Note: the PDK is modified. The flow below ran on ASAP7 with modified .lib files, in which the cells' delays, pin capacitances and power were randomly rescaled. The results are therefore not those of the original ASAP7. The other PDK files (.lef, .gds, wire RC) are unchanged.

===== src/rtl/control_unit.sv =====
// Instruction decoder for the vector ASIP core: decodes op/inst/VF/flagV
// combinationally and registers every control so it reaches execute one cycle later.
module control_unit (
    input  logic       clk,
    input  logic       rst,
    input  logic [1:0] op,
    input  logic [1:0] inst,
    input  logic       flagV,
    input  logic       VF,
    output logic       wmem,
    output logic       rmem,
    output logic       wreg,
    output logic       CondEn,
    output logic       jmpSel,
    output logic [1:0] jmpF,
    output logic [2:0] ALUins,
    output logic [1:0] ExtndSel
);

    localparam logic [1:0] OP_JUMP  = 2'b00;
    localparam logic [1:0] OP_MEMCMP = 2'b01;
    localparam logic [1:0] OP_ARITH = 2'b10;
    localparam logic [1:0] OP_LDMOV = 2'b11;

    localparam logic [2:0] ALU_ADD  = 3'b000;
    localparam logic [2:0] ALU_SUB  = 3'b001;
    localparam logic [2:0] ALU_PASS = 3'b100;

    localparam logic [1:0] EXT_NONE = 2'b00;
    localparam logic [1:0] EXT_MEM  = 2'b01;
    localparam logic [1:0] EXT_DATA = 2'b10;
    localparam logic [1:0] EXT_JMP  = 2'b11;

    localparam logic [1:0] JF_NONE = 2'b00;
    localparam logic [1:0] JF_JMP  = 2'b01;
    localparam logic [1:0] JF_JEQ  = 2'b10;
    localparam logic [1:0] JF_STL  = 2'b11;

    logic       wmem_d;
    logic       rmem_d;
    logic       wreg_d;
    logic       cond_en_d;
    logic       jmp_sel_d;
    logic [1:0] jmp_f_d;
    logic [2:0] alu_ins_d;
    logic [1:0] extnd_sel_d;

    always_comb begin
        wmem_d      = 1'b0;
        rmem_d      = 1'b0;
        wreg_d      = 1'b0;
        cond_en_d   = 1'b0;
        jmp_sel_d   = 1'b0;
        jmp_f_d     = JF_NONE;
        alu_ins_d   = ALU_ADD;
        extnd_sel_d = EXT_NONE;
        case (op)
            OP_ARITH: begin
                // ADD/SUB/MUL/DIV and their vector forms map inst straight onto the ALU code
                wreg_d    = 1'b1;
                alu_ins_d = {1'b0, inst};
            end
            OP_MEMCMP: begin
                if (inst == 2'b00) begin
                    wmem_d      = 1'b1;
                    extnd_sel_d = EXT_MEM;
                end else if (!VF && inst == 2'b01) begin
                    cond_en_d = 1'b1;
                    alu_ins_d = ALU_SUB;
                end else if (!VF && inst == 2'b10) begin
                    cond_en_d   = 1'b1;
                    alu_ins_d   = ALU_SUB;
                    extnd_sel_d = EXT_DATA;
                end
            end
            OP_LDMOV: begin
                if (inst == 2'b01) begin
                    rmem_d      = 1'b1;
                    wreg_d      = 1'b1;
                    extnd_sel_d = EXT_MEM;
                end else if (!VF && inst == 2'b10) begin
                    wreg_d    = 1'b1;
                    alu_ins_d = ALU_PASS;
                end else if (!VF && inst == 2'b11) begin
                    wreg_d      = 1'b1;
                    alu_ins_d   = ALU_PASS;
                    extnd_sel_d = EXT_DATA;
                end
            end
            default: begin
                // Jump class exists only as scalar instructions
                if (!VF) begin
                    case (inst)
                        2'b00: begin
                            jmp_f_d     = JF_JMP;
                            jmp_sel_d   = 1'b1;
                            extnd_sel_d = EXT_JMP;
                        end
                        2'b01: begin
                            jmp_f_d     = JF_JEQ;
                            jmp_sel_d   = flagV;
                            extnd_sel_d = EXT_JMP;
                        end
                        2'b10: jmp_f_d = JF_STL;
                        default: ;
                    endcase
                end
            end
        endcase
    end

    always_ff @(posedge clk) begin
        if (rst) begin
            wmem     <= 1'b0;
            rmem     <= 1'b0;
            wreg     <= 1'b0;
            CondEn   <= 1'b0;
            jmpSel   <= 1'b0;
            jmpF     <= JF_NONE;
            ALUins   <= ALU_ADD;
            ExtndSel <= EXT_NONE;
        end else begin
            wmem     <= wmem_d;
            rmem     <= rmem_d;
            wreg     <= wreg_d;
            CondEn   <= cond_en_d;
            jmpSel   <= jmp_sel_d;
            jmpF     <= jmp_f_d;
            ALUins   <= alu_ins_d;
            ExtndSel <= extnd_sel_d;
        end
    end

endmodule


===== config.mk =====
export PLATFORM = asap7
export DESIGN_NAME = control_unit
export DESIGN_NICKNAME = d
export VERILOG_FILES = /design/src/rtl/control_unit.sv
export SDC_FILE = /design/constraint.sdc
export NUM_CORES = 1
export LEC_CHECK = 0
export BUFFER_PORTS_ARGS = -buffer_cell BUFx2_ASAP7_75t_R
export CELL_PAD_IN_SITES_DETAIL_PLACEMENT = 0
export CELL_PAD_IN_SITES_GLOBAL_PLACEMENT = 1
export CORE_MARGIN = 1
export CORE_UTILIZATION = 37
export CORNER = TC
export CTS_CLUSTER_DIAMETER = 30
export DETAILED_ROUTE_END_ITERATION = 16
export GPL_TIMING_DRIVEN = 0
export HOLD_SLACK_MARGIN = 2.0
export PLACE_DENSITY_LB_ADDON = 0.1
export SETUP_SLACK_MARGIN = 50.0
export SYNTH_ARGS = -nofsm -noshare
export SYNTH_HDL_FRONTEND = slang
export SYNTH_SLANG_ARGS = --single-unit
export TC_NLDM_LIB_FILES = /design/modified/asap7sc7p5t_AO_RVT_TT_nldm_211120.lib /design/modified/asap7sc7p5t_INVBUF_RVT_TT_nldm_220122.lib /design/modified/asap7sc7p5t_OA_RVT_TT_nldm_211120.lib /design/modified/asap7sc7p5t_SIMPLE_RVT_TT_nldm_211120.lib /design/modified/asap7sc7p5t_SEQ_RVT_TT_nldm_220123.lib
export TNS_END_PERCENT = 10

===== constraint.sdc =====
# times in ps, capacitances in fF
create_clock -name clk -period 360 [get_ports clk]
set_input_delay 108 -clock clk [delete_from_list [all_inputs] [get_ports clk]]
set_output_delay 108 -clock clk [all_outputs]
set_load 1 [all_outputs]

===== asap7_excerpts/config.mk =====
# From asap7/config.mk (excerpt)
# The design's config.mk overrides what is set with ?=.
export DONT_USE_CELLS          = *x1p*_ASAP7* *xp*_ASAP7*
export DONT_USE_CELLS          += SDF* ICG*
export MIN_ROUTING_LAYER       ?= M2
export MIN_CLK_ROUTING_LAYER   ?= M4
export MAX_ROUTING_LAYER       ?= M7

===== asap7_excerpts/tech.lef =====
# From asap7/lef/asap7_tech_1x_201209.lef (excerpt)
LAYER M2
  TYPE ROUTING ;
  DIRECTION HORIZONTAL ;
  WIDTH 0.018 ;
  PITCH 0.045 0.036 ;
END M2
LAYER M3
  TYPE ROUTING ;
  DIRECTION VERTICAL ;
  PITCH 0.036 ;
  WIDTH 0.018 ;
END M3
LAYER M4
  TYPE ROUTING ;
  DIRECTION HORIZONTAL ;
  PITCH 0.048 ;
  WIDTH 0.024 ;
END M4
LAYER M5
  TYPE ROUTING ;
  DIRECTION VERTICAL ;
  PITCH 0.048 ;
  WIDTH 0.024 ;
END M5
LAYER M6
  TYPE ROUTING ;
  DIRECTION HORIZONTAL ;
  PITCH 0.064 ;
  WIDTH 0.032 ;
END M6
LAYER M7
  TYPE ROUTING ;
  DIRECTION VERTICAL ;
  PITCH 0.064 ;
  WIDTH 0.032 ;
  TYPE ROUTING ;
  DIRECTION VERTICAL ;
END M7
# From asap7/lef/asap7sc7p5t_28_R_1x_220121a.lef (excerpt)
SITE asap7sc7p5t
  CLASS CORE ;
  SIZE 0.054 BY 0.270 ;
END asap7sc7p5t

===== asap7_excerpts/setRC.tcl =====
# From asap7/setRC.tcl (excerpt)
# Resistance in kohm and capacitance in fF, per um of wire. Final timing uses extracted values instead.
set_layer_rc -layer M2 -resistance 4.62311E-02 -capacitance 1.84542E-01
set_layer_rc -layer M3 -resistance 3.63251E-02 -capacitance 1.53955E-01
set_layer_rc -layer M4 -resistance 2.03083E-02 -capacitance 1.89434E-01
set_layer_rc -layer M5 -resistance 1.93005E-02 -capacitance 1.71593E-01
set_layer_rc -layer M6 -resistance 1.18619E-02 -capacitance 1.76146E-01
set_layer_rc -layer M7 -resistance 1.25311E-02 -capacitance 1.47030E-01
set_wire_rc -signal -resistance 3.23151E-02 -capacitance 1.73323E-01
set_wire_rc -clock -resistance 5.13971E-02 -capacitance 1.44549E-01

===== asap7_excerpts/modified/cells.lib =====
/* modified .lib: these are not the original PDK's values */
/* An excerpt, not the whole library; the values are the modified ones that the flow read. It holds,
   for a selection of cell families, the type with the most instances after synthesis of run 1. It
   also covers part of the worst setup path after layout of run 1. Some of that path's arcs have
   their delay table, with only the index points near the path's slews and loads. Where several
   tables fit an arc's edges, the slowest sets its delay; tables that set no delay on this path are
   left out. Further tables are examples, with their first few index points only. Units and nominal
   conditions, the same in each file, are given once. Other cells, attributes and tables are
   omitted. */
/* /design/modified/asap7sc7p5t_AO_RVT_TT_nldm_211120.lib (modified) */
library (asap7sc7p5t_AO_RVT_TT_nldm_211120) {
  delay_model : table_lookup;
  capacitive_load_unit (1,ff);
  leakage_power_unit : "1pW";
  time_unit : "1ps";
  voltage_unit : "1V";
  nom_voltage : 0.7;
  lu_table_template (delay_template_7x7_x1) {
    variable_1 : input_net_transition;
    variable_2 : total_output_net_capacitance;
  }
  cell (AO32x1_ASAP7_75t_R) {
    area : 0.11664;
    leakage_power () {
      value : 206.97;
    }
    pin (Y) {
      direction : output;
      function : "(A1 * A2 * A3) + (B1 * B2)";
      max_capacitance : 46.08;
      timing () {
        related_pin : "A1";
        timing_sense : positive_unate;
        timing_type : combinational;
        cell_rise (delay_template_7x7_x1) {
          index_1 ("5, 10");
          index_2 ("0.72, 1.44, 2.88");
          values ( \
            "22.5721, 26.3158, 32.8749", \
            "23.8912, 27.6897, 34.2464" \
          );
        }
      }
    }
    pin (A1) {
      direction : input;
      capacitance : 0.422015;
      rise_capacitance : 0.418749;
      fall_capacitance : 0.422015;
    }
    pin (A2) {
      direction : input;
      capacitance : 0.350172;
      rise_capacitance : 0.350172;
      fall_capacitance : 0.347073;
    }
    pin (A3) {
      direction : input;
      capacitance : 0.390875;
      rise_capacitance : 0.390875;
      fall_capacitance : 0.387283;
    }
    pin (B1) {
      direction : input;
      capacitance : 0.372163;
      rise_capacitance : 0.372163;
      fall_capacitance : 0.372151;
    }
    pin (B2) {
      direction : input;
      capacitance : 0.336952;
      rise_capacitance : 0.336952;
      fall_capacitance : 0.332198;
    }
  }
}
/* /design/modified/asap7sc7p5t_INVBUF_RVT_TT_nldm_220122.lib (modified) */
library (asap7sc7p5t_INVBUF_RVT_TT_nldm_211120) {
  lu_table_template (delay_template_7x7_x1) {
    variable_1 : input_net_transition;
    variable_2 : total_output_net_capacitance;
  }
  power_lut_template (power_template_7x7_x1) {
    variable_1 : input_transition_time;
    variable_2 : total_output_net_capacitance;
  }
  cell (BUFx2_ASAP7_75t_R) {
    area : 0.0729;
    leakage_power () {
      value : 178.718;
    }
    pin (Y) {
      direction : output;
      function : "A";
      max_capacitance : 92.16;
      timing () {
        related_pin : "A";
        timing_sense : positive_unate;
        timing_type : combinational;
        cell_fall (delay_template_7x7_x1) {
          index_1 ("5, 10");
          index_2 ("2.88, 5.76");
          values ( \
            "32.9221, 40.9742", \
            "35.5338, 43.5868" \
          );
        }
      }
    }
    pin (A) {
      direction : input;
      capacitance : 0.427423;
      rise_capacitance : 0.427423;
      fall_capacitance : 0.427384;
    }
  }
  cell (BUFx3_ASAP7_75t_R) {
    area : 0.08748;
    pin (Y) {
      direction : output;
      function : "A";
      max_capacitance : 92.16;
      timing () {
        related_pin : "A";
        timing_sense : positive_unate;
        timing_type : combinational;
        cell_rise (delay_template_7x7_x1) {
          index_1 ("10, 20");
          index_2 ("1.44, 2.88, 5.76");
          values ( \
            "26.1752, 29.8397, 36.2944", \
            "31.2109, 34.839, 41.2503" \
          );
        }
      }
    }
    pin (A) {
      direction : input;
      capacitance : 0.503672;
      rise_capacitance : 0.503672;
      fall_capacitance : 0.503653;
    }
  }
  cell (INVx1_ASAP7_75t_R) {
    area : 0.04374;
    leakage_power () {
      value : 113.573;
    }
    pin (Y) {
      direction : output;
      function : "!A";
      max_capacitance : 46.08;
      timing () {
        related_pin : "A";
        timing_sense : negative_unate;
        timing_type : combinational;
        cell_rise (delay_template_7x7_x1) {
          index_1 ("5, 10");
          index_2 ("0.72, 1.44");
          values ( \
            "8.56487, 12.2032", \
            "10.7872, 14.4037" \
          );
        }
      }
      internal_power () {
        related_pin : "A";
        rise_power (power_template_7x7_x1) {
          index_1 ("5, 10");
          index_2 ("0.72, 1.44, 2.88");
          values ( \
            "0.109418, 0.112281, 0.114215", \
            "0.104613, 0.107314, 0.108141" \
          );
        }
      }
    }
    pin (A) {
      direction : input;
      capacitance : 0.477345;
      rise_capacitance : 0.477345;
      fall_capacitance : 0.477128;
    }
  }
}
/* /design/modified/asap7sc7p5t_OA_RVT_TT_nldm_211120.lib (modified) */
library (asap7sc7p5t_OA_RVT_TT_nldm_211120) {
  lu_table_template (delay_template_7x7_x1) {
    variable_1 : input_net_transition;
    variable_2 : total_output_net_capacitance;
  }
  cell (OA21x2_ASAP7_75t_R) {
    area : 0.10206;
    leakage_power () {
      value : 405.434;
    }
    pin (Y) {
      direction : output;
      function : "(A1 * B) + (A2 * B)";
      max_capacitance : 92.16;
      timing () {
        related_pin : "B";
        timing_sense : positive_unate;
        timing_type : combinational;
        when : "(A1 * !A2)";
        cell_rise (delay_template_7x7_x1) {
          index_1 ("20, 40, 80");
          index_2 ("1.44, 2.88, 5.76");
          values ( \
            "37.8486, 43.3537, 52.9259", \
            "43.9428, 49.5149, 59.1708", \
            "53.0891, 58.8128, 68.577" \
          );
        }
      }
    }
    pin (A1) {
      direction : input;
      capacitance : 0.393826;
      rise_capacitance : 0.388473;
      fall_capacitance : 0.393826;
    }
    pin (A2) {
      direction : input;
      capacitance : 0.415273;
      rise_capacitance : 0.414586;
      fall_capacitance : 0.415273;
    }
    pin (B) {
      direction : input;
      capacitance : 0.406584;
      rise_capacitance : 0.406584;
      fall_capacitance : 0.401229;
    }
  }
}
/* /design/modified/asap7sc7p5t_SIMPLE_RVT_TT_nldm_211120.lib (modified) */
library (asap7sc7p5t_SIMPLE_RVT_TT_nldm_211120) {
  lu_table_template (delay_template_7x7_x1) {
    variable_1 : input_net_transition;
    variable_2 : total_output_net_capacitance;
  }
  power_lut_template (power_template_7x7_x1) {
    variable_1 : input_transition_time;
    variable_2 : total_output_net_capacitance;
  }
  cell (AND2x4_ASAP7_75t_R) {
    area : 0.1458;
    leakage_power () {
      value : 629.103;
    }
    pin (Y) {
      direction : output;
      function : "(A * B)";
      max_capacitance : 184.32;
      timing () {
        related_pin : "A";
        timing_sense : positive_unate;
        timing_type : combinational;
        cell_rise (delay_template_7x7_x1) {
          index_1 ("5, 10, 20");
          index_2 ("2.88, 5.76");
          values ( \
            "32.0228, 38.0591", \
            "34.0576, 40.106", \
            "37.8665, 43.891" \
          );
        }
      }
    }
    pin (A) {
      direction : input;
      capacitance : 1.03305;
      rise_capacitance : 1.03305;
      fall_capacitance : 1.01014;
    }
    pin (B) {
      direction : input;
      capacitance : 0.996281;
      rise_capacitance : 0.995305;
      fall_capacitance : 0.996281;
    }
  }
  cell (NAND2x1_ASAP7_75t_R) {
    area : 0.08748;
    leakage_power () {
      value : 212.579;
    }
    pin (Y) {
      direction : output;
      function : "(!A) + (!B)";
      max_capacitance : 46.08;
      timing () {
        related_pin : "A";
        timing_sense : negative_unate;
        timing_type : combinational;
        cell_rise (delay_template_7x7_x1) {
          index_1 ("5, 10");
          index_2 ("0.72, 1.44");
          values ( \
            "10.4809, 13.4747", \
            "12.2134, 15.3055" \
          );
        }
      }
    }
    pin (A) {
      direction : input;
      capacitance : 0.752539;
      rise_capacitance : 0.752539;
      fall_capacitance : 0.725018;
    }
    pin (B) {
      direction : input;
      capacitance : 0.752652;
      rise_capacitance : 0.751521;
      fall_capacitance : 0.752652;
    }
  }
  cell (NOR2x1_ASAP7_75t_R) {
    area : 0.08748;
    leakage_power () {
      value : 126.377;
    }
    pin (Y) {
      direction : output;
      function : "(!A * !B)";
      max_capacitance : 46.08;
      timing () {
        related_pin : "B";
        timing_sense : negative_unate;
        timing_type : combinational;
        cell_rise (delay_template_7x7_x1) {
          index_1 ("40, 80");
          index_2 ("0.72, 1.44");
          values ( \
            "23.8269, 31.0291", \
            "30.2485, 40.0642" \
          );
        }
      }
      internal_power () {
        related_pin : "B";
        rise_power (power_template_7x7_x1) {
          index_1 ("5, 10");
          index_2 ("0.72, 1.44, 2.88");
          values ( \
            "0.250889, 0.255806, 0.259339", \
            "0.242935, 0.250501, 0.2526" \
          );
        }
      }
    }
    pin (A) {
      direction : input;
      capacitance : 0.89121;
      rise_capacitance : 0.857731;
      fall_capacitance : 0.89121;
    }
    pin (B) {
      direction : input;
      capacitance : 0.90529;
      rise_capacitance : 0.90529;
      fall_capacitance : 0.903092;
    }
  }
  cell (OR4x1_ASAP7_75t_R) {
    area : 0.10206;
    leakage_power () {
      value : 143.9;
    }
    pin (Y) {
      direction : output;
      function : "(A) + (B) + (C) + (D)";
      max_capacitance : 46.08;
      timing () {
        related_pin : "D";
        timing_sense : positive_unate;
        timing_type : combinational;
        cell_fall (delay_template_7x7_x1) {
          index_1 ("10, 20, 40");
          index_2 ("2.88, 5.76");
          values ( \
            "78.3119, 96.2167", \
            "81.365, 99.2584", \
            "86.8194, 104.707" \
          );
        }
      }
    }
    pin (A) {
      direction : input;
      capacitance : 0.423284;
      rise_capacitance : 0.423284;
      fall_capacitance : 0.420674;
    }
    pin (B) {
      direction : input;
      capacitance : 0.391817;
      rise_capacitance : 0.384163;
      fall_capacitance : 0.391817;
    }
    pin (C) {
      direction : input;
      capacitance : 0.388922;
      rise_capacitance : 0.381291;
      fall_capacitance : 0.388922;
    }
    pin (D) {
      direction : input;
      capacitance : 0.402735;
      rise_capacitance : 0.393902;
      fall_capacitance : 0.402735;
    }
  }
  cell (XNOR2x2_ASAP7_75t_R) {
    area : 0.16038;
    leakage_power () {
      value : 619.727;
    }
    pin (Y) {
      direction : output;
      function : "(A * B) + (!A * !B)";
      max_capacitance : 92.16;
      timing () {
        related_pin : "A";
        timing_sense : positive_unate;
        timing_type : combinational;
        when : "B";
        cell_rise (delay_template_7x7_x1) {
          index_1 ("5, 10, 20");
          index_2 ("1.44, 2.88, 5.76");
          values ( \
            "22.3441, 26.115, 32.5908", \
            "23.5222, 27.2926, 33.7697", \
            "25.8161, 29.574, 36.027" \
          );
        }
      }
    }
    pin (A) {
      direction : input;
      capacitance : 0.865663;
      rise_capacitance : 0.86187;
      fall_capacitance : 0.865663;
    }
    pin (B) {
      direction : input;
      capacitance : 0.83691;
      rise_capacitance : 0.83691;
      fall_capacitance : 0.743835;
    }
  }
}
/* /design/modified/asap7sc7p5t_SEQ_RVT_TT_nldm_220123.lib (modified) */
library (asap7sc7p5t_SEQ_RVT_TT_nldm_220123) {
  lu_table_template (delay_template_7x7) {
    variable_1 : input_net_transition;
    variable_2 : total_output_net_capacitance;
  }
  power_lut_template (passive_power_template_7x1) {
    variable_1 : input_transition_time;
  }
  cell (DFFHQNx1_ASAP7_75t_R) {
    area : 0.2916;
    leakage_power () {
      value : 470.961;
    }
    pin (QN) {
      direction : output;
      function : "IQN";
      max_capacitance : 46.08;
      timing () {
        related_pin : "CLK";
        timing_sense : non_unate;
        timing_type : rising_edge;
        cell_rise (delay_template_7x7) {
          index_1 ("5, 10, 20");
          index_2 ("0.72, 1.44, 2.88");
          values ( \
            "42.6659, 47.1002, 54.3224", \
            "44.2363, 48.6756, 55.8993", \
            "47.2013, 51.642, 58.8648" \
          );
        }
      }
    }
    pin (CLK) {
      direction : input;
      capacitance : 0.346557;
      rise_capacitance : 0.346361;
      fall_capacitance : 0.346557;
      internal_power () {
        when : "(!D * !QN)";
        fall_power (passive_power_template_7x1) {
          index_1 ("5, 10, 20");
          values ( \
            "0.648436, 0.644558, 0.637892" \
          );
        }
      }
    }
    pin (D) {
      direction : input;
      capacitance : 0.40794;
      rise_capacitance : 0.40794;
      fall_capacitance : 0.405665;
    }
    ff (IQN,IQNN) {
      clocked_on : "CLK";
      next_state : "!D";
    }
  }
}

Results with the modified .lib:
# == After elaboration in Yosys (flattened, before gate mapping) ==
# Index checks and enable logic that the tools add are counted.
# word_totals
regBits,12
latchBits,0
ramBits,0
rom_bits,0
input_bits,8
out_inout_bits,12
elab_cells,52
memories,0
# classes
n_addsub,0
n_mul,0
n_div,0
n_lt_le_gt_ge,0
eq_ne,6
shifts,0
muxes,26
bitwise_logic,2
reduce_logical,10
# ops
operator,n
2-to-1 mux 2 bit,8
one-hot mux 2 bit (3 select lines),2
2-to-1 mux 1 bit,10
2-to-1 mux 3 bit,3
one-hot mux 3 bit (3 select lines),1
== test 2 bit (second input constant),4
OR reduction 2 bit,3
OR reduction 5 bit,1
== test 2 x 1 -> 1 bit (second input constant),2
one-hot mux 1 bit (2 select lines),2
logical AND 1 bit,3
OR reduction 3 bit,1
logical NOT 2 bit,1
NOT 1 bit,2
logical NOT 1 bit,1

# == Longest topological paths before layout ==
# Gate-level depths: netlist of run 1.
# logic_depth
ltp_word,6
ltp_mapped,6
depth_no_buf,4

# == Least setup slack after synthesis of run 1 ==
# No wires, ideal clock.
# synth_path
path_type,input -> register
start,in op[0]
end,reg jmpSel
setup_time_ps,17.0
t_arrival_ps,294.7
required_ps,343.0
setup_slack_ps,48.3
path_stages,5
n_path_buf,2
cell_sequence,BUFx6f > OR4x1 > NOR2x1 > OA21x2 > BUFx3
# synth_via
elab_chain_cells,2
word_cells_on_any_way,4
classes_between,3 x eq/ne; 1 x reduce/logical
# synth_rtl
item,line_no,text
start: declaration,6,"input logic [1:0] op,"
== test 2 bit or == test 2 x 1 -> 1 bit (tied branches),57,case (op)
OR reduction 5 bit (no source line) *,-,
end signal: assignment,127,jmpSel <= jmp_sel_d;
end: declaration,14,"output logic jmpSel,"
# Mark *: on every way between the ends. The rest lies on a longest branch, timed or not.
# A chain may end at the register's enable or synchronous reset.

# == Worst setup path after layout of run 1 ==
# layout_path
start,in VF
end,reg jmpSel
# layout_via
elab_chain_cells,1
# layout_rtl
item,line_no,text
start: declaration,9,"input logic VF,"
OR reduction 5 bit (no source line),-,
# Every way passes these cells.

# == Cells and area after synthesis of run 1, for the excerpt's cell types ==
# synth_cells_by_type
cell,n,area_um2
INVx1,18,0.787
DFFHQNx1,12,3.499
NOR2x1,6,0.525
OA21x2,3,0.306
BUFx2,3,0.219
XNOR2x2,2,0.321
AND2x4,2,0.292
OR4x1,2,0.204
BUFx3,2,0.175
AO32x1,1,0.117
NAND2x1,1,0.087
other types (11),15,1.516
total,67,8.048

# == Worst setup path after layout of run 1, arc by arc ==
# With extracted wires. A load is pins plus wire; the timer also models wire resistance, so a delay can differ from the table's value at that load.
# layout_launch
path_type,input -> register
input_arrival_ps,108.0
# layout_arcs
cell,arc,edges,input_wire_delay_ps,in_slew_ps,fanout,load_cap_fF,cell_delay_ps,t_out_ps
BUFx2,A->Y,fall->fall,0.0,0.1,5,3.52,32.0,140.0
OR4x1,D->Y,fall->fall,0.3,25.9,3,3.38,85.8,226.2
NOR2x1,B->Y,fall->rise,0.5,53.7,2,0.92,28.2,254.8
OA21x2,B->Y,rise->rise,0.1,34.2,1,0.57,38.8,293.7
BUFx3,A->Y,rise->rise,0.0,13.3,1,0.49,25.4,319.2
# layout_path_end
t_arrival_ps,319.2
required_ps,407.4
setup_slack_ps,88.2

Results with the modified .lib:
==> out/metrics.cfg, run 1 <==
[logic_synthesis]
synth_area_um2 = 8.05
synth_ff_type = DFFHQNx1
synth_nets = 75
ys_ff_latch = 12
synthTopCellsByArea = DFFHQNx1, INVx1, NOR2x1, XNOR2x2, OA21x2
synth_commonest_cells = INVx1, DFFHQNx1, NOR2x1
ys_types = 22
async_flop_share_pct = 0
synth.most_common_cell = INVx1
ys_warn_count = 1
yosysTopAreaCellShare_pct = 43.5
postSynthCellCount = 67
syn_area_per_cell_um2 = 0.120
yosysTopAreaCell = DFFHQNx1
yosysSeqAreaShare_pct = 43.5

[cells_and_area]
multiInputGateArea_um2 = 2.83
regArea_um2 = 3.50
post-route-cell-area_um2 = 10.4
area_growth_pct = 28.8
final_util_pct = 52.3
nFillCells = 130
drive_above_1_share_pct = 44.2
final_nets = 96
diodes = 0

[sta]
hold_violations = 0
fin_crit_sh_pct = 75.5
slew_viol_final = 0
rsz0062_at_grt = no
slew_headroom_pct = 82.8
timing.fmax_ghz = 3.68
setup_violations = 0
tightest_slew_ps = 55.0
layout_min_cycle_time_ps = 272
setup_tns_ps = 0

[min_path]
hp-class = primary input to flip-flop

[global_routing]
top_usage_layer = M2
grt_first_pass_wirelength_um = 169
m4_usage_pct = 2.82
grt.m2_usage_pct = 5.35
first_global_vias = 471
gr-usage-all-layers_pct = 3.14
grt_max_degree = 10
overflow = 0
use_m3_pct = 5.20

[cts]
cts_tree = done
cts_hold_buf = 0
numCtsBuffers = 3
root_buffer = BUFx2
clk_pin_slew_ps = 24
htreeDepth = 1
cts_sinks = 12
cts.path.max_buffers = 2
cts_resized = 0
post-cts-setup-buffers = 0

[drt]
ant_nets = 0
drc = 0
first_iter_violations = 0
avgViaCountPerCell = 4.17
route.m3.wl_um = 41
wl_m4_um = 18
first_pass_iters = 1
wirelength_um = 102
post_drt_wl_per_cell_um = 0.864
vias = 492
drt-m2-wl_um = 35

[status]
status = finished clean

[floorplan]
io_pins = 20
die-area_um2 = 44.4
die_x_um = 6.66
die_y_um = 6.66
rows = 16
start_util_pct = 40.6
core_area_um2 = 19.8

[placed_design]
post-dp-hpwl_um = 87.4
dpl_cell_area_um2 = 10.1
gp_congestion = 0.457
numPortBuffers = 16

[power]
ir_drop_uv = 2140
power_density_nw_per_um2 = 7320
power.leakage_nw = 16.6

[worst_setup_path]
worstPathArrival_ps = 319
worstSetupEndpointType = flip-flop
crit_fanout = 5
crit_type = primary input to flip-flop
cp.required_ps = 407
start_kind = primary input

[flow_run]
cap_violations = 0

-- sequential cells by signal, summed over array words and instances, names as in the netlist --
| signal | cells |
|---|---|
| CondEn | 1 |
| wreg | 1 |
| wmem | 1 |
| jmpSel | 1 |
| rmem | 1 |
| ALUins | 3 |
| jmpF | 2 |
| ExtndSel | 2 |
-- area by class of cell --
class	count	area share, %
buffer	8	7.74
sequential	12	33.8
timing repair buffer	16	11.3
inverter	20	8.86
clock buffer	3	2.11
multi-input combinational	27	27.3
tap	32	9.00
-- through the flow --
stage	total power (W)	std cells	hold WS, ps	setup WS [ps]
final	0.0000758	118	79.6	88.2
after global routing	0.0000782	118	76.6	85.2
after CTS	0.0000764	118	78.8	89.2
after detailed placement	0.0000598	115	144	24.0
after global placement	0.0000598	115	144	23.7
after floorplan	0.0000567	67	129	52.6
-- critical path: stages --
cell and delay (ps):
BUFx2 32, OR4x1 86, NOR2x1 28, OA21x2 39, BUFx3 25
-- layer usage --
| layer | share of wire [%] | vias to the layer above |
|---|---|---|
| M1 | - | 235 |
| M2 | 34 | 224 |
| M3 | 40 | 25 |
| M4 | 18 | 8 |
| M5 | 5.9 | 0 |
| M6 | 0 | 0 |
| M7 | 0 | - |
-- power breakdown --
group / internal [W] / switching, W
registers: 0.0000458 / 0.000000210
logic: 0.00000688 / 0.00000498
clock network: 0.00000922 / 0.00000877
total: 0.0000619 / 0.0000140
-- worst paths after layout --
| path | startpoint | to | slack [ps] | cells after the start |
|---|---|---|---|---|
| hold / removal | inst[0] | jmpF[0] | 80 | 2 |
| setup / recovery | VF | jmpSel | 88 | 5 |
-- cell usage in the layout, fill, tap and decap left out, drive strengths merged --
cell and instances:
AO32 1, BUF 27, AOI21 1, INV 20
AND3 3, AND4 3, OA21 3, NAND2 1
AO21 1, NOR2 6, XNOR2 2, DFFHQN 12
AND2 2, OR4 2, OR3 2
-- logic make-up after synthesis --
logic type             after synthesis  share of synthesized area [%]
buffers and inverters               28                           21.4
XOR/XNOR                             2                           3.99
flip-flops                          12                           43.5
AO/OA/AOI/OAI                        6                           7.79
AND/OR/NAND/NOR                     19                           23.4
Note: power is estimated with default switching activity, not from simulation.
==> run 2: changes to the inputs <==
--- a/config.mk
+++ b/config.mk
@@ -5,11 +5,12 @@
 export SDC_FILE = /design/constraint.sdc
 export NUM_CORES = 1
 export LEC_CHECK = 0
+export ABC_AREA = 1
 export BUFFER_PORTS_ARGS = -buffer_cell BUFx2_ASAP7_75t_R
 export CELL_PAD_IN_SITES_DETAIL_PLACEMENT = 0
 export CELL_PAD_IN_SITES_GLOBAL_PLACEMENT = 1
 export CORE_MARGIN = 1
-export CORE_UTILIZATION = 37
+export CORE_UTILIZATION = 39
 export CORNER = TC
 export CTS_CLUSTER_DIAMETER = 30
 export DETAILED_ROUTE_END_ITERATION = 16
==> constraint.sdc (replaced) <==
# times in ps, capacitances in fF
create_clock -name clk -period 270 [get_ports clk]
set_input_delay 81 -clock clk [delete_from_list [all_inputs] [get_ports clk]]
set_output_delay 81 -clock clk [all_outputs]
set_load 1 [all_outputs]
Results with the modified .lib:
==> run 2 against run 1 <==
Effect of this change:
- highest routed layer unchanged
- die area increased by 9.5%
- synthesized area increased by 20%
- critical path type is now flip-flop to primary output
- synthesized cell count increased by 10%
- total power increased by 57%
- non-clock buffer count decreased by 5
- global-route usage increased by 0.40 points
==> out/metrics.cfg, run 2 <==
[status]
status = finished clean

[global_routing]
grt_first_pass_wirelength_um = 216
grt_max_degree = 9
gr-usage-all-layers_pct = 3.53
first_global_vias = 541
overflow = 0

[floorplan]
rows = 18
die-area_um2 = 48.6
die_x_um = 6.97
die_y_um = 6.97
io_pins = 20
start_util_pct = 40.4
core_area_um2 = 23.9

[drt]
avgViaCountPerCell = 4.25
vias = 553
wirelength_um = 119
post_drt_wl_per_cell_um = 0.915
wl_m4_um = 13
ant_nets = 0
drc = 0
drt-m2-wl_um = 45
route.m3.wl_um = 52
first_pass_iters = 2
first_iter_violations = 14

[placed_design]
gp_congestion = 0.473
dp_worst_setup_slack_ps = 34.2
post-dp-hpwl_um = 105
dpl.cell_count = 126
numPortBuffers = 16

[power]
p_switching_w = 0.0000243
power_w = 0.000119
power_frac_comb_pct = 15.7
p_sw_share_pct = 20.4
power_density_nw_per_um2 = 9620
power_frac_seq_pct = 51.2
power.leakage_nw = 20.0
ir_drop_uv = 3030
p_int_w = 0.0000949
clkPwrFrac_pct = 33.1

[cts]
cts.path.max_buffers = 2
cts_tree = done
htreeDepth = 1
clk_pin_slew_ps = 29
root_buffer = BUFx2
numCtsBuffers = 3
cts_sinks = 12
post-cts-setup-buffers = 0

[sta]
setup_violations = 0
fin_crit_sh_pct = 84.1
rsz0062_at_grt = yes
slew_headroom_pct = 84.6
setup_tns_ps = 0
tightest_slew_ps = 49.2
timing.fmax_ghz = 4.40
slew_viol_final = 0
fin_ws_ps = 42.8
layout_min_cycle_time_ps = 227
hold_violations = 0

[worst_setup_path]
worst-path-stages = 2
worst-path-buf-inv = 2
crit_fanout = 1
start_kind = flip-flop
critPathTopFamily = flip-flops
startpoint = wmem
critPathSlowestCell = DFFHQNx1
worstPathArrival_ps = 146
crit_type = flip-flop to primary output
critPathMaxStageDelay_ps = 48
worstSetupEndpointType = primary output
path_cells = INVx1 > BUFx2
cp.required_ps = 189
worstSetupEndpoint = wmem

[logic_synthesis]
ys_types = 19
async_flop_share_pct = 0
synth_area_um2 = 9.64
synth_nets = 82
yosysSeqAreaShare_pct = 36.3
ys_warn_count = 1
synth.most_common_cell = INVx1
yosysTopAreaCellShare_pct = 36.3
synthTopCellsByArea = DFFHQNx1, INVx1, NAND2x2, NOR2x2, AOI21x1
synth_commonest_cells = INVx1, DFFHQNx1, NAND2x1
postSynthCellCount = 74
synth_ff_type = DFFHQNx1
ys_ff_latch = 12
yosysTopAreaCell = DFFHQNx1
syn_area_per_cell_um2 = 0.130

[flow_run]
cap_violations = 0

[cells_and_area]
final_nets = 103
drive_above_1_share_pct = 50.0
largest_reg_flops = 3
layout_common_cells = INVx1, DFFHQNx1, BUFx3, BUFx2, NAND2x1
final_common_cell = INVx1
largest-register = ALUins
nFillCells = 122
diodes = 0
area_growth_pct = 28.6
fin_cells = 130
top_regs = ALUins x3, ExtndSel x2, jmpF x2
final_util_pct = 51.9

[min_path]
hp-class = primary input to flip-flop

-- run 2: cell count changes after synthesis, sizes merged, moves of 2 or more --
cell	before	now
NAND2	1	11
AND4	3	1
AOI211	0	2
XNOR2	2	0
NAND3	0	3
INV	20	28
OA21	3	0
AOI21	1	5
AND2	2	0
OR4	2	0
NOR2	6	4
BUF	8	3
-- run 2: how the worst min path moves through the flow --
stage	startpoint	endpoint	slack [ps]	cells past startpoint
3_5_place_dp	rst	ExtndSel[0]	103	2
6_report	rst	ExtndSel[0]	35	2
5_1_grt	rst	ExtndSel[0]	34	2
2_1_floorplan	op[1]	wreg	88	2
3_3_place_gp	rst	ALUins[0]	103	2
4_1_cts	rst	ExtndSel[0]	34	2
-- run 2: timing repair --
action                                  4_1_cts  5_1_grt
gates resized for setup                      10        0
hold buffers                                  0        0
endpoints found under the setup margin       12       12
-- run 2: area by class of cell --
cell class              instances  area (um^2)  area share, %
clock buffers                   4        0.394           3.18
well taps                      36         1.05           8.47
plain buffers                   3        0.554           4.47
multi-input cells              31         4.02           32.5
flip-flops and latches         12         3.50           28.2
repair buffers                 16         1.31           10.6
inverters                      28         1.56           12.6
-- run 2: metal layers --
metal	GRT usage, %	vias to the layer above	part of all wire, %
M5	2.43	0	7.6
M6	0	0	0
M2	6.73	264	38
M7	0	-	0
M4	2.21	13	11
M3	6.23	27	44
M1	-	249	-
-- run 2: stage by stage --
| stage | hold slack (ps) | area, um^2 |
|---|---|---|
| finish | 35.5 | 12.4 |
| CTS | 34.4 | 12.4 |
| detailed placement | 103 | 11.9 |
| global placement | 103 | 11.9 |
| floorplan | 87.8 | 9.64 |
| global route | 33.7 | 12.4 |
-- run 2: kinds of logic after synthesis --
group / Yosys count / synth area share [%]
buffers and inverters: 31 / 21.9
AND/OR/NAND/NOR: 23 / 30.6
flip-flops: 12 / 36.3
AO/OA/AOI/OAI: 8 / 11.2
-- run 2: power by group through the flow --
stage / clock network (W) / logic, W / registers (W)
after global placement: 0 / 0.0000184 / 0.0000637
after detailed placement: 0 / 0.0000184 / 0.0000637
after CTS: 0.0000404 / 0.0000189 / 0.0000611
final: 0.0000395 / 0.0000187 / 0.0000611
after global routing: 0.0000422 / 0.0000198 / 0.0000611
after floorplan: 0 / 0.0000141 / 0.0000637
==> run 3: changes to the inputs <==
--- a/config.mk
+++ b/config.mk
@@ -5,12 +5,12 @@
 export SDC_FILE = /design/constraint.sdc
 export NUM_CORES = 1
 export LEC_CHECK = 0
-export ABC_AREA = 1
+export ABC_AREA = 0
 export BUFFER_PORTS_ARGS = -buffer_cell BUFx2_ASAP7_75t_R
 export CELL_PAD_IN_SITES_DETAIL_PLACEMENT = 0
 export CELL_PAD_IN_SITES_GLOBAL_PLACEMENT = 1
 export CORE_MARGIN = 1
-export CORE_UTILIZATION = 39
+export CORE_UTILIZATION = 33
 export CORNER = TC
 export CTS_CLUSTER_DIAMETER = 30
 export DETAILED_ROUTE_END_ITERATION = 16
==> constraint.sdc (replaced) <==
# times in ps, capacitances in fF
create_clock -name clk -period 198 [get_ports clk]
set_input_delay 59.4 -clock clk [delete_from_list [all_inputs] [get_ports clk]]
set_output_delay 59.4 -clock clk [all_outputs]
set_load 1 [all_outputs]
Results with the modified .lib:
==> run 3 against run 2 <==
Effect of this change:
- the flow now finishes with violations (setup timing)
- sequential power increased by 37%
- total power increased by 25%
- non-clock buffer count increased by 12
- cell count decreased by 2.3%
- global-route usage about the same
- core utilization increased by 3.3 points
- wire length increased by 1.7%
- combinational power increased by 73%
- critical path type unchanged
- critical endpoint is now ALUins[2]
- highest routed layer unchanged
==> out/metrics.cfg, run 3 (synthesis results as in run 1) <==
[status]
status = finished, violations left
violations = setup timing

[cells_and_area]
layout_common_cells = BUFx3, INVx1, DFFHQNx1, NOR2x1, BUFx12f
final_nets = 103
regArea_um2 = 3.50
top_regs = ALUins x3, ExtndSel x2, jmpF x2
multiInputGateArea_um2 = 2.83
largest-register = ALUins
final_common_cell = BUFx3
area_growth_pct = 53.1
nFillCells = 124
largest_reg_flops = 3
diodes = 0
drive_above_1_share_pct = 49.5

[sta]
fin_crit_sh_pct = 103
slew_viol_final = 0
setup_tns_ps = -45.6
layout_min_cycle_time_ps = 203
slew_headroom_pct = 88.6
tightest_slew_ps = 36.4
timing.fmax_ghz = 4.92
hold_violations = 0
fin_ws_ps = -5.44
whs_ps = 24.9
setup_violations = 12
rsz0062_at_grt = yes

[drt]
drc = 0
ant_nets = 0
post_drt_wl_per_cell_um = 0.953
first_pass_iters = 2
vias = 543
wirelength_um = 121
avgViaCountPerCell = 4.28
first_iter_violations = 14

[worst_setup_path]
crit_fanout = 1
critPathMaxStageDelay_ps = 48
start_kind = flip-flop
worstSetupEndpointType = primary output
worstPathArrival_ps = 144
cp.required_ps = 139
path_cells = INVx1 > BUFx3
critPathSlowestCell = DFFHQNx1
crit_type = flip-flop to primary output

[cts]
htreeDepth = 1
cts_tree = done
numCtsBuffers = 3
cts_sinks = 12
cts.path.max_buffers = 2
root_buffer = BUFx2
clk_pin_slew_ps = 26

[global_routing]
gr-usage-all-layers_pct = 3.58
grt_max_degree = 10
first_global_vias = 529
grt_first_pass_wirelength_um = 216
overflow = 0

[placed_design]
numPortBuffers = 16
gp_congestion = 0.458
post-dp-hpwl_um = 90.6
dp_worst_setup_slack_ps = -90.0

[floorplan]
die-area_um2 = 48.1
rows = 17
die_y_um = 6.94
io_pins = 20
core_area_um2 = 22.3
die_x_um = 6.94
start_util_pct = 36.1

[power]
power_w = 0.000149
ir_drop_uv = 4190
power_density_nw_per_um2 = 12100
power.leakage_nw = 21.6

[flow_run]
cap_violations = 0

[min_path]
hp-class = primary input to flip-flop

run 3: cell types whose count changed in the layout (fill, tap and decap cells not counted), moves of 5 or more:
| cell | before | now |
|---|---|---|
| BUFx2 | 9 | 4 |
| BUFx3 | 10 | 21 |
| NAND2x1 | 6 | 1 |
| NAND2x2 | 5 | 0 |
| NOR2x1 | 0 | 6 |
run 3: final cells by class:
class | count | area share, %
Sequential cell | 12 | 28.4
Clock buffer | 3 | 1.78
Buffer | 8 | 8.99
Timing Repair Buffer | 23 | 21.9
Tap cell | 34 | 8.05
Multi-Input combinational cell | 27 | 23.0
Inverter | 20 | 7.93
run 3: per-layer routing:
metal  wire length [um]  track usage (%)  share of wire [%]  vias up
M7                    0                0                  0        -
M6                    0                0                  0        0
M5                    8             2.95                6.6        0
M4                    8             1.53                6.6       10
M3                   56             6.46                 46       31
M2                   48             6.80                 40      254
M1                    -                -                  -      248
run 3: path summary, 6_finish.rpt:
| path | from | to | cells after the start |
|---|---|---|---|
| worst max-delay path | ALUins[2] | ALUins[2] | 2 |
| worst min-delay path | inst[0] | jmpF[0] | 2 |
run 3: power by group:
group / total, W / internal [W] / leakage (nW) / switching [W]
combinational: 0.0000324 / 0.0000222 / 15.8 / 0.0000102
sequential: 0.0000836 / 0.0000832 / 5.44 / 0.000000382
clock: 0.0000334 / 0.0000168 / 0.268 / 0.0000166
total: 0.000149 / 0.000122 / 21.6 / 0.0000272
run 3: repair_timing:
| action | in CTS | in global routing |
|---|---|---|
| hold buffers | 0 | 0 |
| endpoints found under the setup margin | 21 | 21 |
| resized for setup | 38 | 1 |
| setup buffers | 7 | 0 |
| hold endpoints to repair | 0 | 0 |
| pin swaps | 12 | 8 |
run 3: worst max-delay path: cells and delay by family (launching register included):
kind     cells  cell delay, ps
flops        1              48
buf+inv      2              38
run 3: metrics by stage:
| step | cell area, um^2 | cells | util, % |
|---|---|---|---|
| 2_1_floorplan | 8.16 | 67 | - |
| 3_3_place_gp | 10.3 | 117 | 46.3 |
| 3_5_place_dp | 10.3 | 117 | 46.3 |
| 4_1_cts | 12.3 | 127 | 55.1 |
| 5_1_grt | 12.3 | 127 | 55.2 |
| 6_report | 12.3 | 127 | 55.2 |
